## src/rtl/mdu_pkg.sv

```systemverilog
// Shared multiply/divide unit definitions: divider FSM states, default width,
// divide-by-zero quotient constant and the HI/LO select encodings.
package mdu_pkg;

  localparam int unsigned MDU_WIDTH = 32;

  typedef enum logic [1:0] {
    IDLE = 2'd0,
    CALC = 2'd1,
    FIN  = 2'd2
  } div_state_e;

  // Quotient reported for a zero divisor (also what the restoring loop yields).
  localparam logic [MDU_WIDTH-1:0] DIV_ZERO_QUOTIENT = '1;

  // HI/LO write-port select, shared with the multiplier.
  typedef enum logic {
    HILO_SEL_LO = 1'b0,
    HILO_SEL_HI = 1'b1
  } hilo_sel_e;

endpackage

```

## src/rtl/mdu_sign_fix.sv

```systemverilog
// Conditional two's-complement negate: used for operand magnitudes and for
// sign correction of the divider results.
module mdu_sign_fix
  import mdu_pkg::*;
#(
  parameter int unsigned WIDTH = MDU_WIDTH
) (
  input  logic             neg,
  input  logic [WIDTH-1:0] value,
  output logic [WIDTH-1:0] result_c
);

  assign result_c = neg ? (~value + WIDTH'(1)) : value;

endmodule

```

## src/rtl/mdu_divider.sv

```systemverilog
// Multicycle radix-2 restoring divider for DIV/DIVU; one quotient bit per
// clock, quotient to LO and remainder to HI, completion via busy/done.
module mdu_divider
  import mdu_pkg::*;
#(
  parameter int unsigned WIDTH = MDU_WIDTH
) (
  input  logic             clk,
  input  logic             reset,
  input  logic             start,
  input  logic             sign,
  input  logic [WIDTH-1:0] dividend,
  input  logic [WIDTH-1:0] divisor,
  output logic             busy,
  output logic             done,
  output logic [WIDTH-1:0] quotient,
  output logic [WIDTH-1:0] remainder,
  output logic             div_zero
);

  localparam int unsigned CNT_W = $clog2(WIDTH);
  localparam logic [CNT_W-1:0] LAST_ITER = CNT_W'(WIDTH - 1);

  div_state_e state, state_nxt;

  logic [CNT_W-1:0] iter,     iter_nxt;
  logic [WIDTH-1:0] rem_q,    rem_nxt;
  logic [WIDTH-1:0] dvd_q,    dvd_nxt;
  logic [WIDTH-1:0] dsr_q,    dsr_nxt;
  logic [WIDTH-1:0] raw_dvd,  raw_dvd_nxt;
  logic             q_neg,    q_neg_nxt;
  logic             r_neg,    r_neg_nxt;
  logic             zero_q,   zero_nxt;
  logic             busy_nxt, done_nxt, div_zero_nxt;
  logic [WIDTH-1:0] quotient_nxt, remainder_nxt;

  logic [WIDTH-1:0] abs_dividend, abs_divisor;
  logic [WIDTH-1:0] q_fixed, r_fixed;
  logic [WIDTH:0]   shifted, trial;

  mdu_sign_fix #(.WIDTH(WIDTH)) u_abs_dividend (
    .neg      (sign & dividend[WIDTH-1]),
    .value    (dividend),
    .result_c (abs_dividend)
  );

  mdu_sign_fix #(.WIDTH(WIDTH)) u_abs_divisor (
    .neg      (sign & divisor[WIDTH-1]),
    .value    (divisor),
    .result_c (abs_divisor)
  );

  mdu_sign_fix #(.WIDTH(WIDTH)) u_fix_quotient (
    .neg      (q_neg),
    .value    (dvd_q),
    .result_c (q_fixed)
  );

  mdu_sign_fix #(.WIDTH(WIDTH)) u_fix_remainder (
    .neg      (r_neg),
    .value    (rem_q),
    .result_c (r_fixed)
  );

  // One restoring step: shift the next dividend bit in, trial-subtract in WIDTH+1 bits.
  assign shifted = {rem_q, dvd_q[WIDTH-1]};
  assign trial   = shifted - {1'b0, dsr_q};

  always_ff @(posedge clk or negedge reset) begin
    if (!reset) begin
      state <= IDLE;
    end else begin
      state <= state_nxt;
    end
  end

  always_comb begin
    state_nxt = state;
    case (state)
      IDLE:    if (start) state_nxt = CALC;
      CALC:    if (iter == LAST_ITER) state_nxt = FIN;
      FIN:     state_nxt = IDLE;
      default: state_nxt = IDLE;
    endcase
  end

  always_comb begin
    iter_nxt      = iter;
    rem_nxt       = rem_q;
    dvd_nxt       = dvd_q;
    dsr_nxt       = dsr_q;
    raw_dvd_nxt   = raw_dvd;
    q_neg_nxt     = q_neg;
    r_neg_nxt     = r_neg;
    zero_nxt      = zero_q;
    busy_nxt      = busy;
    done_nxt      = 1'b0;
    div_zero_nxt  = div_zero;
    quotient_nxt  = quotient;
    remainder_nxt = remainder;
    case (state)
      IDLE: begin
        if (start) begin
          dvd_nxt     = abs_dividend;
          dsr_nxt     = abs_divisor;
          raw_dvd_nxt = dividend;
          q_neg_nxt   = sign & (dividend[WIDTH-1] ^ divisor[WIDTH-1]);
          r_neg_nxt   = sign & dividend[WIDTH-1];
          zero_nxt    = (divisor == '0);
          rem_nxt     = '0;
          iter_nxt    = '0;
          busy_nxt    = 1'b1;
        end
      end
      CALC: begin
        rem_nxt  = trial[WIDTH] ? shifted[WIDTH-1:0] : trial[WIDTH-1:0];
        dvd_nxt  = {dvd_q[WIDTH-2:0], ~trial[WIDTH]};
        iter_nxt = iter + CNT_W'(1);
      end
      FIN: begin
        // A zero divisor ignores sign: all-ones quotient, raw dividend remainder.
        quotient_nxt  = zero_q ? '1 : q_fixed;
        remainder_nxt = zero_q ? raw_dvd : r_fixed;
        div_zero_nxt  = zero_q;
        done_nxt      = 1'b1;
        busy_nxt      = 1'b0;
      end
      default: begin
        busy_nxt = 1'b0;
      end
    endcase
  end

  always_ff @(posedge clk or negedge reset) begin
    if (!reset) begin
      iter      <= '0;
      rem_q     <= '0;
      dvd_q     <= '0;
      dsr_q     <= '0;
      raw_dvd   <= '0;
      q_neg     <= 1'b0;
      r_neg     <= 1'b0;
      zero_q    <= 1'b0;
      busy      <= 1'b0;
      done      <= 1'b0;
      div_zero  <= 1'b0;
      quotient  <= '0;
      remainder <= '0;
    end else begin
      iter      <= iter_nxt;
      rem_q     <= rem_nxt;
      dvd_q     <= dvd_nxt;
      dsr_q     <= dsr_nxt;
      raw_dvd   <= raw_dvd_nxt;
      q_neg     <= q_neg_nxt;
      r_neg     <= r_neg_nxt;
      zero_q    <= zero_nxt;
      busy      <= busy_nxt;
      done      <= done_nxt;
      div_zero  <= div_zero_nxt;
      quotient  <= quotient_nxt;
      remainder <= remainder_nxt;
    end
  end

endmodule

```

## config.mk

```make
export PLATFORM = asap7
export DESIGN_NAME = mdu_divider
export DESIGN_NICKNAME = d
export VERILOG_FILES = /design/src/rtl/mdu_pkg.sv /design/src/rtl/mdu_sign_fix.sv /design/src/rtl/mdu_divider.sv
export SDC_FILE = /design/constraint.sdc
export NUM_CORES = 1
export LEC_CHECK = 0
export ABC_AREA = 0
export BUFFER_PORTS_ARGS = -buffer_cell BUFx2_ASAP7_75t_R
export CAP_MARGIN = 5
export CORE_MARGIN = 3
export CORE_UTILIZATION = 35
export CORNER = BC
export CTS_CLUSTER_SIZE = 30
export DETAILED_ROUTE_END_ITERATION = 6
export PLACE_DENSITY = 0.61
export SYNTH_ARGS = -nofsm -noshare
export SYNTH_HDL_FRONTEND = slang
export SYNTH_HIERARCHICAL = 1
export SYNTH_MINIMUM_KEEP_SIZE = 0
export SYNTH_SLANG_ARGS = --single-unit
```

## constraint.sdc

```tcl
# times in ps, capacitances in fF
create_clock -name clk -period 370 [get_ports clk]
set_input_delay 37 -clock clk [delete_from_list [all_inputs] [get_ports clk]]
set_output_delay 37 -clock clk [all_outputs]
set_load 5 [all_outputs]
```

# [Yosys cells after proc, flatten, opt, wreduce, memory -nomap -nowiden]
# Cells that the tools add are included.
[totals] register_bits=205 output_inout_bits=67 wordCells=61
[op_classes] n_mux=19 n_bitwise=10 n_eq_ne=5 n_reduce_logical=7 add_sub_neg=6
[op_table] operator="32-bit two-way mux" count=9
[op_table] operator="32-bit by 1-bit adder with 32-bit output, second input constant" count=4
[op_table] operator="32-bit inverter" count=4
[op_table] operator="32-bit one-hot mux with 2 select lines" count=2
[op_table] operator="33-bit by 32-bit subtractor with 33-bit output" count=1
[op_table] operator="32-bit zero test" count=1
[op_table] operator="5-bit one-hot mux with 2 select lines" count=1
[op_table] operator="2-bit AND reduction" count=4
[op_table] operator="5-bit by 1-bit adder with 5-bit output, second input constant" count=1
[op_table] operator="5-bit == test, second input constant" count=1
[op_table] operator="5-bit two-way mux" count=1
[op_table] operator="2-bit two-way mux" count=2
[op_table] operator="2-bit != test, second input constant" count=2
[op_table] operator="2-bit one-hot mux with 2 select lines" count=1
[op_table] operator="1-bit AND" count=3
[op_table] operator="2-bit by 1-bit == test with 1-bit output, second input constant" count=1
[op_table] operator="2-bit == test, second input constant" count=1
[op_table] operator="2-bit zero test" count=1
[op_table] operator="1-bit two-way mux" count=2
[op_table] operator="1-bit inverter" count=2
[op_table] operator="1-bit one-hot mux with 2 select lines" count=1
[op_table] operator="2-bit nonzero test" count=1
[op_table] operator="1-bit XOR" count=1

# [Depth between registers and ports, before layout]
# Gate-level depths: netlist of the first run.
[logic_depth] word_depth=5 ltp_mapped=13 mapped_depth_nobuf=11

# [By module]
# Netlist of the first run, hierarchy kept.
[by_module_without_submodules] module="mdu_divider" cells_each=1228 area_per_inst_um2=174.479 n_inst=1
[by_module_without_submodules] module="mdu_sign_fix" cells_each=108 area_per_inst_um2=13.312 n_inst=4

# [Worst setup path before layout of the first run]
# No wires, ideal clock.
[synth_path] path_kind="register -> register" start="register dsr_q[0]" end="register rem_q[13]" t_required_ps=355.0 synth_period_minus_slack_ps=324.1 arrival_time_ps=309.1 path_stages_with_launch=14 setup_slack_ps=45.9 n_path_buf=2 path_cell_list="DFFASRHQNx1 -> INVx1 -> AND2x2 -> FAx1 -> MAJx2 -> OA211x2 -> OR2x2 -> BUFx2 -> AOI21x1 -> AO221x1 -> AOI211x1 -> BUFx2 -> OAI21x1 -> AO32x1"
[synth_via] elab_chain_len=3
[synth_rtl] item="from (decl)" line="mdu_divider.sv:29" source="logic [WIDTH-1:0] dsr_q, dsr_nxt;"
[synth_rtl] item="from (signal assigned)" line="mdu_divider.sv:153" source="dsr_q <= dsr_nxt;"
[synth_rtl] item="33-bit by 32-bit subtractor with 33-bit output" line="mdu_divider.sv:67" source="assign trial = shifted - {1'b0, dsr_q};"
[synth_rtl] item="32-bit two-way mux" line="mdu_divider.sv:116" source="rem_nxt = trial[WIDTH] ? shifted[WIDTH-1:0] : trial[WIDTH-1:0];"
[synth_rtl] item="32-bit one-hot mux with 2 select lines" line="mdu_divider.sv:101" source="case (state)"
[synth_rtl] item="to (signal assigned)" line="mdu_divider.sv:151" source="rem_q <= rem_nxt;"
[synth_rtl] item="to (decl)" line="mdu_divider.sv:27" source="logic [WIDTH-1:0] rem_q, rem_nxt;"
# Every way passes these cells.
# A chain may end at the register's enable or synchronous reset.

# [Worst setup path after layout of the first run]
[layout_path] start="register dsr_q[0]" end="register rem_q[12]"
# The elaborated chain is that of the path after synthesis.

==> results_dict.tcl, run 1 <==
set metrics [dict create \
    status "complete, no violations" \
    htree_levels 1 \
    area_delta_synth_final_pct 13.3 \
    p_sw_mw 2.86 \
    worstSetupStartpointType "flip-flop" \
    drive_above_1_share_pct 38.3 \
    fillers 3175 \
    routed_wl_um 5720 \
    grt_pass1_wl_um 8610 \
    tightest_slew_ps 254 \
    layout.area.seq_um2 77.7 \
    clkSlewWorstSetupHoldPaths_ps 13 \
    synthCells 1660 \
    p_leak_nw 144 \
    ant_nets 0 \
    cts_sinks 205 \
    period_needed_ps 339 \
    slew-limit-headroom_pct 20.6 \
    numCtsBuffers 14 \
    grt.overflow.total 0 \
    cts_tree "done" \
    fmax_ghz 2.95 \
    dieArea_um2 993 \
    tns_ps 0 \
    rsz0062_at_grt "false" \
    yosys.area_share.xor_xnor_pct 12.9 \
    cts_buffer_depth 3 \
    p_clk_share_pct 10.2 \
    clock-root-buffer "BUFx8" \
    num_antenna_cells 0 \
    required_ps 428 \
    drc_errors 0 \
    p_sw_share_pct 42.1 \
    p_int_mw 3.93 \
    rows 93 \
    critPathCaptureType "flip-flop" \
    place_congestion 0.592 \
    setup_viol 0 \
    fin_nets 2062 \
    hold_viol_final 0 \
    die_h_um 31.5 \
    vdd.ir_drop.worst_mv 8.46 \
    syn_avg_cell_area_um2 0.137 \
    grt_max_degree 75 \
    dr.first_iter.drc_count 468 \
    cp.arrival_ps 397 \
    route.vias.total 17000 \
    insertion_delay_ps 63 \
    via_per_inst 7.61 \
    yosysUniqueCellTypes 40 \
    fin_cells 2233 \
    dp_hpwl_um 4440 \
    holdCritPathClass "input pin to async pin" \
    synth_area_um2 228 \
    synthSimpleGateAreaFrac_pct 21.4 \
    worstSetupPathType "flip-flop to flip-flop" \
    synth_comb_area_leader "compound AO/OA/AOI/OAI gates" \
    pwr-share-comb_pct 65.4 \
    core_area_um2 639 \
    grt_usage_pct 6.62 \
    ys_ff_latch 205 \
    fin_crit_sh_pct 91.6 \
    synth-adder-area-share_pct 0.954 \
    postCtsSetupRepairBufs 0 \
    maxCapViolCount 0 \
    drv_slew 0 \
    grt_pass1_vias 15200 \
    ys_seq_area_share_pct 34.1 \
    start_util_pct 35.7 \
    crit_path_start "dsr_q[0]" \
    final_cell_mix "DFFASRHQNx1, TIEHIx1, BUFx2, INVx1, OA21x2" \
    io_buffer_count 134 \
    drt-pass1-iter-count 4 \
    io_pins 135 \
    cp_max_fo 22 \
    fin_util_pct 40.4 \
    wl_per_cell_um 2.56 \
    pwr_density_cell_mw_per_mm2 26300 \
    power.share.sequential_pct 24.4 \
    fin_worst_skew_ps 5.55 \
    synth-compound-area-share_pct 24.5 \
    die_x_um 31.5 \
    reg2reg_from "dsr_q[0]" \
    ys_warn_count 36 \
    dp_cells 2167 \
    multi_input_area_um2 136 \
]
[flip-flops by register name, indices dropped and copies added, names as in the netlist, 2 cells and up]
signal and flops:
raw_dvd 32, remainder 32, iter 5, dsr_q 32, state 2, quotient 32
dvd_q 32, rem_q 32
[Yosys cell counts (all sizes together)]
| library cell | n | share of area [%] |
|---|---|---|
| AND2 | 51 | 2.0 |
| AND3 | 24 | 0.92 |
| AND4 | 8 | 0.36 |
| AO21 | 104 | 4.0 |
| AO211 | 1 | 0.10 |
| AO22 | 12 | 0.69 |
| AO221 | 11 | 0.70 |
| AO31 | 4 | 0.41 |
| AO32 | 38 | 1.9 |
| AOI21 | 68 | 3.5 |
| AOI211 | 4 | 0.31 |
| AOI221 | 1 | 0.090 |
| BUF | 93 | 3.1 |
| DFFASRHQN | 205 | 34 |
| FA | 1 | 0.090 |
| INV | 152 | 2.9 |
| MAJ | 15 | 0.86 |
| NAND2 | 113 | 4.3 |
| NAND3 | 1 | 0.070 |
| NOR2 | 69 | 2.7 |
| OA21 | 116 | 5.2 |
| OA211 | 78 | 4.0 |
| OA22 | 1 | 0.064 |
| OA222 | 1 | 0.077 |
| OA31 | 21 | 2.0 |
| OAI21 | 28 | 1.4 |
| OR2 | 48 | 1.8 |
| OR3 | 103 | 4.2 |
| OR4 | 78 | 3.6 |
| OR5 | 28 | 1.4 |
| TIEHI | 1 | 0.019 |
| XNOR2 | 91 | 6.4 |
| XOR2 | 91 | 6.5 |
[metal layers]
layer	global-route usage, %	wire (um)	share of wire, %	up-vias
M5	2.11	272	4.8	0
M6	0	0	0	0
M3	13.5	2830	49	901
M2	15.2	2170	38	9657
M1	-	-	-	6283
M4	1.21	451	7.9	147
M7	0	0	0	-
[worst max-delay path: stages (launching register included)]
cell and delay [ps]:
DFFASRHQNx1 51, INVx1 13, AND2x2 18, FAx1 19, MAJx2 26, OA211x2 25, OR2x2 25, AOI21x1 9
AO221x1 23, AOI211x1 33, BUFx6f 28, OR3x1 27, AO32x1 21
[stage by stage]
step | power (mW) | hold WS (ps) | setup WS [ps] | instance area (um2)
3_5_place_dp | 6.08 | 38.4 | 41.1 | 249
2_1_floorplan | 5.55 | 20.1 | 45.9 | 237
5_1_grt | 7.03 | 3.31 | 22.9 | 258
3_3_place_gp | 6.05 | 38.2 | 40.6 | 249
6_report | 6.79 | 4.23 | 31.2 | 258
4_1_cts | 6.79 | 0.481 | 39.0 | 258
[cells by family after synthesis]
kind of cell | count (synthesis)
flops | 205
xor+xnor | 182
fa+ha+maj | 16
simple gates | 523
buf+inv | 245
other cells | 1
compound gates | 488
[path summary, 6_finish.rpt]
check,to,slack [ps],cells after the start
setup / recovery,rem_q[12],31,12
hold / removal,remainder[3],4,3
setup reg to reg,rem_q[12],31,12
hold reg to reg,q_neg,38,1
max in group asynchronous,dvd_q[25],210,4
min in group clk,raw_dvd[13],6,3
[power groups by stage]
| stage | logic [mW] | registers (mW) | clock network [mW] |
|---|---|---|---|
| floorplan | 3.97 | 1.57 | 0 |
| global placement | 4.38 | 1.67 | 0 |
| detailed placement | 4.41 | 1.67 | 0 |
| CTS | 4.43 | 1.66 | 0.704 |
| global route | 4.62 | 1.68 | 0.726 |
| finish | 4.44 | 1.66 | 0.695 |
[area by class of cell]
cell class | instances | area share (%)
inverter | 152 | 2.59
sequential | 205 | 30.1
multi-input combinational | 1209 | 52.9
timing repair buffer | 206 | 6.18
clock inverter | 3 | 0.209
clock buffer | 20 | 1.94
tap | 233 | 2.63
tie | 205 | 3.47
[repair_timing]
action	CTS	global route
hold buffers	42	1
endpoints found under the hold margin	53	5
resized for setup	0	0
Power figures use the tool's default switching activity.
==> inputs of run 2 (changes only) <==
Settings changed: CORE_UTILIZATION 35 to 36, CTS_BUF_LIST set to BUFx8_ASAP7_75t_R, PLACE_DENSITY 0.61 to 0.62.
==> results_dict.tcl, run 2 (synthesis results as in run 1) <==
set metrics [dict create \
    status "complete, no violations" \
    core_area_um2 624 \
    num_antenna_cells 0 \
    vdd.ir_drop.worst_mv 10.2 \
    place_congestion 0.597 \
    fin_cells 2244 \
    hold_viol_final 0 \
    routed_wl_um 5700 \
    via_per_inst 7.64 \
    dr.first_iter.drc_count 379 \
    dp_cells 2157 \
    tightest_slew_ps 213 \
    wl_per_cell_um 2.54 \
    cts_tree "done" \
    drc_errors 0 \
    cp_max_fo 48 \
    rsz0062_at_grt "false" \
    grt_max_degree 67 \
    hold_start "dividend[5]" \
    io_pins 135 \
    setup_ws_ps 16.1 \
    fillers 3059 \
    grt_pass1_wl_um 8560 \
    cp.arrival_ps 413 \
    clkSlewWorstSetupHoldPaths_ps 12 \
    fin_nets 2064 \
    drt-pass1-iter-count 4 \
    p_leak_nw 143 \
    route.vias.total 17200 \
    fin_worst_skew_ps 4.69 \
    fmax_ghz 2.83 \
    setup_viol 0 \
    die_h_um 31.2 \
    critPathCaptureType "flip-flop" \
    numCtsBuffers 25 \
    final_cell_mix "DFFASRHQNx1, TIEHIx1, BUFx2, INVx1, OA21x2" \
    clock-root-buffer "BUFx8" \
    die_x_um 31.2 \
    reg2reg_from "dsr_q[0]" \
    io_buffer_count 134 \
    worstSetupStartpointType "flip-flop" \
    holdCritPathClass "input pin to flip-flop" \
    cts_sinks 205 \
    slew-limit-headroom_pct 33.5 \
    dieArea_um2 970 \
    insertion_delay_ps 65 \
    grt_pass1_vias 15300 \
    fin_crit_sh_pct 95.7 \
    rows 92 \
    pwr_density_cell_mw_per_mm2 26200 \
    area_delta_synth_final_pct 13.1 \
    tns_ps 0 \
    grt_usage_pct 6.73 \
    grt.overflow.total 0 \
    period_needed_ps 354 \
    required_ps 429 \
    maxCapViolCount 0 \
    drive_above_1_share_pct 38.2 \
    pre_cts_ws_ps 44.4 \
    start_util_pct 36.5 \
    worstSetupPathType "flip-flop to flip-flop" \
    crit_path_start "dsr_q[0]" \
    dp_hpwl_um 4370 \
    htree_levels 1 \
    drv_slew 0 \
    cts_resized 0 \
    cts_buffer_depth 3 \
    ant_nets 0 \
]
[run 2: cell types whose count changed in the layout (fill, tap and decap cells not counted), sizes merged]
cell     previous run  this run
CKINVDC             1         0
INV               154       168
[run 2: metal layers]
layer	routed length (um)	track usage (%)	part of all wire, %
M7	0	0	0
M6	0	0	0
M5	280	2.15	4.9
M4	495	1.35	8.7
M3	2770	13.7	49
M2	2150	15.5	38
[run 2: critical path, stage by stage, from the launching register on]
cell	delay, ps
DFFASRHQNx1	50
INVx1	13
AND2x2	18
FAx1	19
MAJx2	26
OA211x2	25
OR2x2	25
AOI21x1	9
AO221x1	23
AOI211x1	20
BUFx6f	25
OR3x1	36
AO32x1	21
[run 2: power by group]
part	switching, mW	total (mW)	internal, mW	leakage, nW
Clock	0.314	0.679	0.364	4.84
Combinational	2.13	4.42	2.29	116
Sequential	0.398	1.65	1.26	22.8
Total	2.84	6.75	3.91	143
[run 2: metrics by stage]
stage | cell area (um2) | power [mW] | util (%) | hold WS (ps)
2_1_floorplan | 237 | 5.55 | - | 20.1
3_3_place_gp | 249 | 6.01 | 39.8 | 38.1
3_5_place_dp | 249 | 6.05 | 39.8 | 39.0
4_1_cts | 257 | 6.74 | 41.3 | 0.807
5_1_grt | 257 | 6.99 | 41.3 | 0.748
6_report | 257 | 6.75 | 41.3 | 5.30
[run 2: area by class of cell]
| cell class | count | area [um2] | area share, % |
|---|---|---|---|
| clock inverter | 16 | 0.846 | 0.328 |
| timing repair buffer | 197 | 15.0 | 5.84 |
| clock buffer | 29 | 5.07 | 1.97 |
| tie | 205 | 8.97 | 3.48 |
| multi-input combinational | 1209 | 136 | 53.0 |
| sequential | 205 | 77.7 | 30.2 |
| inverter | 152 | 6.69 | 2.60 |
| tap | 231 | 6.74 | 2.62 |
[run 2: worst paths after layout]
kind                              end  slack (ps)  cells past startpoint
max reg2reg                  rem_q[4]          16                     12
max in group asynchronous   rem_q[30]         274                      4
min reg2reg                     q_neg          39                      1
min in group asynchronous   dvd_q[31]          11                      3
min                        raw_dvd[5]           5                      3
max                          rem_q[4]          16                     12
[run 2: what timing repair did]
item | 4_1_cts | 5_1_grt
hold endpoints to repair | 81 | 0
hold buffers | 42 | 0
setup buffers | 0 | 0
setup endpoints to repair | 0 | 0
==> inputs of run 3 (changes only) <==
Settings changed: PLACE_DENSITY 0.62 to unset, PLACE_DENSITY_LB_ADDON set to 0.05.
==> results_dict.tcl, run 3 (synthesis results as in run 1) <==
set metrics [dict create \
    rows 92 \
    final_cell_mix "DFFASRHQNx1, TIEHIx1, BUFx2, INVx1, OA21x2" \
    holdCritPathClass "input pin to async pin" \
    setup_viol 0 \
    insertion_delay_ps 65 \
    routed-wl-m3_um 2790 \
    p_leak_nw 144 \
    fin_crit_sh_pct 92.6 \
    postCtsSetupRepairBufs 0 \
    cp.arrival_ps 401 \
    fin_worst_skew_ps 4.83 \
    cts_resized 0 \
    fmax_ghz 2.92 \
    p_sw_mw 2.89 \
    place_congestion 0.576 \
    vdd.ir_drop.worst_mv 9.01 \
    critPathCaptureType "flip-flop" \
    maxCapViolCount 0 \
    rsz0062_at_grt "false" \
    p_sw_share_pct 42.1 \
    postCtsHoldBufs 46 \
    dr_wl_m4_um 453 \
    core_area_um2 624 \
    drt-pass1-iter-count 4 \
    drive_above_1_share_pct 38.6 \
    drc_errors 0 \
    worstSetupPathType "flip-flop to flip-flop" \
    grt_pass1_wl_um 9140 \
    clkSlewWorstSetupHoldPaths_ps 11 \
    tightest_slew_ps 262 \
    power.share.sequential_pct 24.2 \
    hold_viol_final 0 \
    hold_slack_ps 0.396 \
    r2r_cells 12 \
    cts_buffer_depth 3 \
    grt_pass1_vias 15200 \
    pwr-share-comb_pct 65.1 \
    via_per_inst 7.62 \
    reg2reg_from "dsr_q[0]" \
    numCtsBuffers 27 \
    rrSetupSlack_ps 27 \
    p_int_mw 3.97 \
    cts_sinks 205 \
    p_clk_share_pct 10.8 \
    multi_input_area_um2 136 \
    die_h_um 31.2 \
    start_util_pct 36.5 \
    r2r-end "rem_q[10]" \
    ant_nets 0 \
    grt.overflow.total 0 \
    dp_hpwl_um 4720 \
    grt_usage_pct 7.38 \
    layout.area.seq_um2 77.7 \
    grt_max_degree 75 \
    cts_tree "done" \
    route.vias.total 17200 \
    required_ps 429 \
    cp_max_fo 35 \
    die_x_um 31.2 \
    fillers 3313 \
    worstSetupStartpointType "flip-flop" \
    wl_per_cell_um 2.76 \
    clock-root-buffer "BUFx8" \
    io_buffer_count 134 \
    dr.first_iter.drc_count 381 \
    status "complete, no violations" \
    num_antenna_cells 0 \
    fin_nets 2076 \
    slew-limit-headroom_pct 18.1 \
    dieArea_um2 970 \
    tns_ps 0 \
    period_needed_ps 343 \
    htree_levels 1 \
    routed_wl_um 6220 \
    area_delta_synth_final_pct 13.7 \
    m2Wirelength_um 2690 \
    drv_slew 0 \
    io_pins 135 \
    pwr_density_cell_mw_per_mm2 26500 \
]
==> run 3: cell count changes in the layout (fill, tap and decap cells not counted) <==
cell	before	now
INVx1	158	157
INVx2	7	6
BUFx3	15	20
BUFx2	175	180
BUFx8	29	34
INVx3	3	1
==> run 3: how the worst max path moves through the flow <==
stage                end      from
6_report       rem_q[10]  dsr_q[0]
5_1_grt         rem_q[9]  dsr_q[0]
4_1_cts        rem_q[13]  dsr_q[0]
3_5_place_dp    rem_q[3]  dsr_q[0]
2_1_floorplan  rem_q[13]  dsr_q[0]
3_3_place_gp    rem_q[2]  dsr_q[0]
==> run 3: final cells by class <==
cell class              instances  area share [%]
clock buffers                  34            2.30
inverters                     152            2.58
multi-input cells            1209            52.7
flip-flops and latches        205            30.0
clock inverters                12           0.231
repair buffers                207            6.12
tie cells                     205            3.46
well taps                     231            2.60
==> run 3: critical path, stage by stage, from the launching register on <==
cell and delay, ps:
DFFASRHQNx1 50, INVx1 13, AND2x2 18, FAx1 19
MAJx2 26, OA211x2 25, OR2x2 26, AOI21x1 10
AO221x1 23, AOI211x1 19, BUFx6f 23, OR3x1 33
AO32x1 21
==> run 3: power by group through the flow <==
stage | clock network (mW) | registers (mW) | logic [mW]
after floorplan | 0 | 1.57 | 3.97
after global placement | 0 | 1.68 | 4.43
after detailed placement | 0 | 1.68 | 4.44
after CTS | 0.754 | 1.66 | 4.47
after global routing | 0.783 | 1.69 | 4.66
final | 0.740 | 1.66 | 4.46
==> run 3: metal layers <==
layer,vias to the layer above,global-route usage [%]
M1,6317,-
M4,144,1.89
M3,750,13.6
M5,2,2.09
M2,9964,18.5
M6,0,0
M7,-,0
==> run 3: stage by stage <==
step	utilization, %	instances	worst slack (ps)	cell area [um2]	power (mW)
after global routing	41.5	2255	17.3	259	7.13
after floorplan	-	1864	45.9	237	5.55
after global placement	39.9	2162	53.5	249	6.11
after CTS	41.5	2254	49.3	259	6.88
final	41.5	2255	27.4	259	6.86
after detailed placement	39.9	2162	53.1	249	6.12
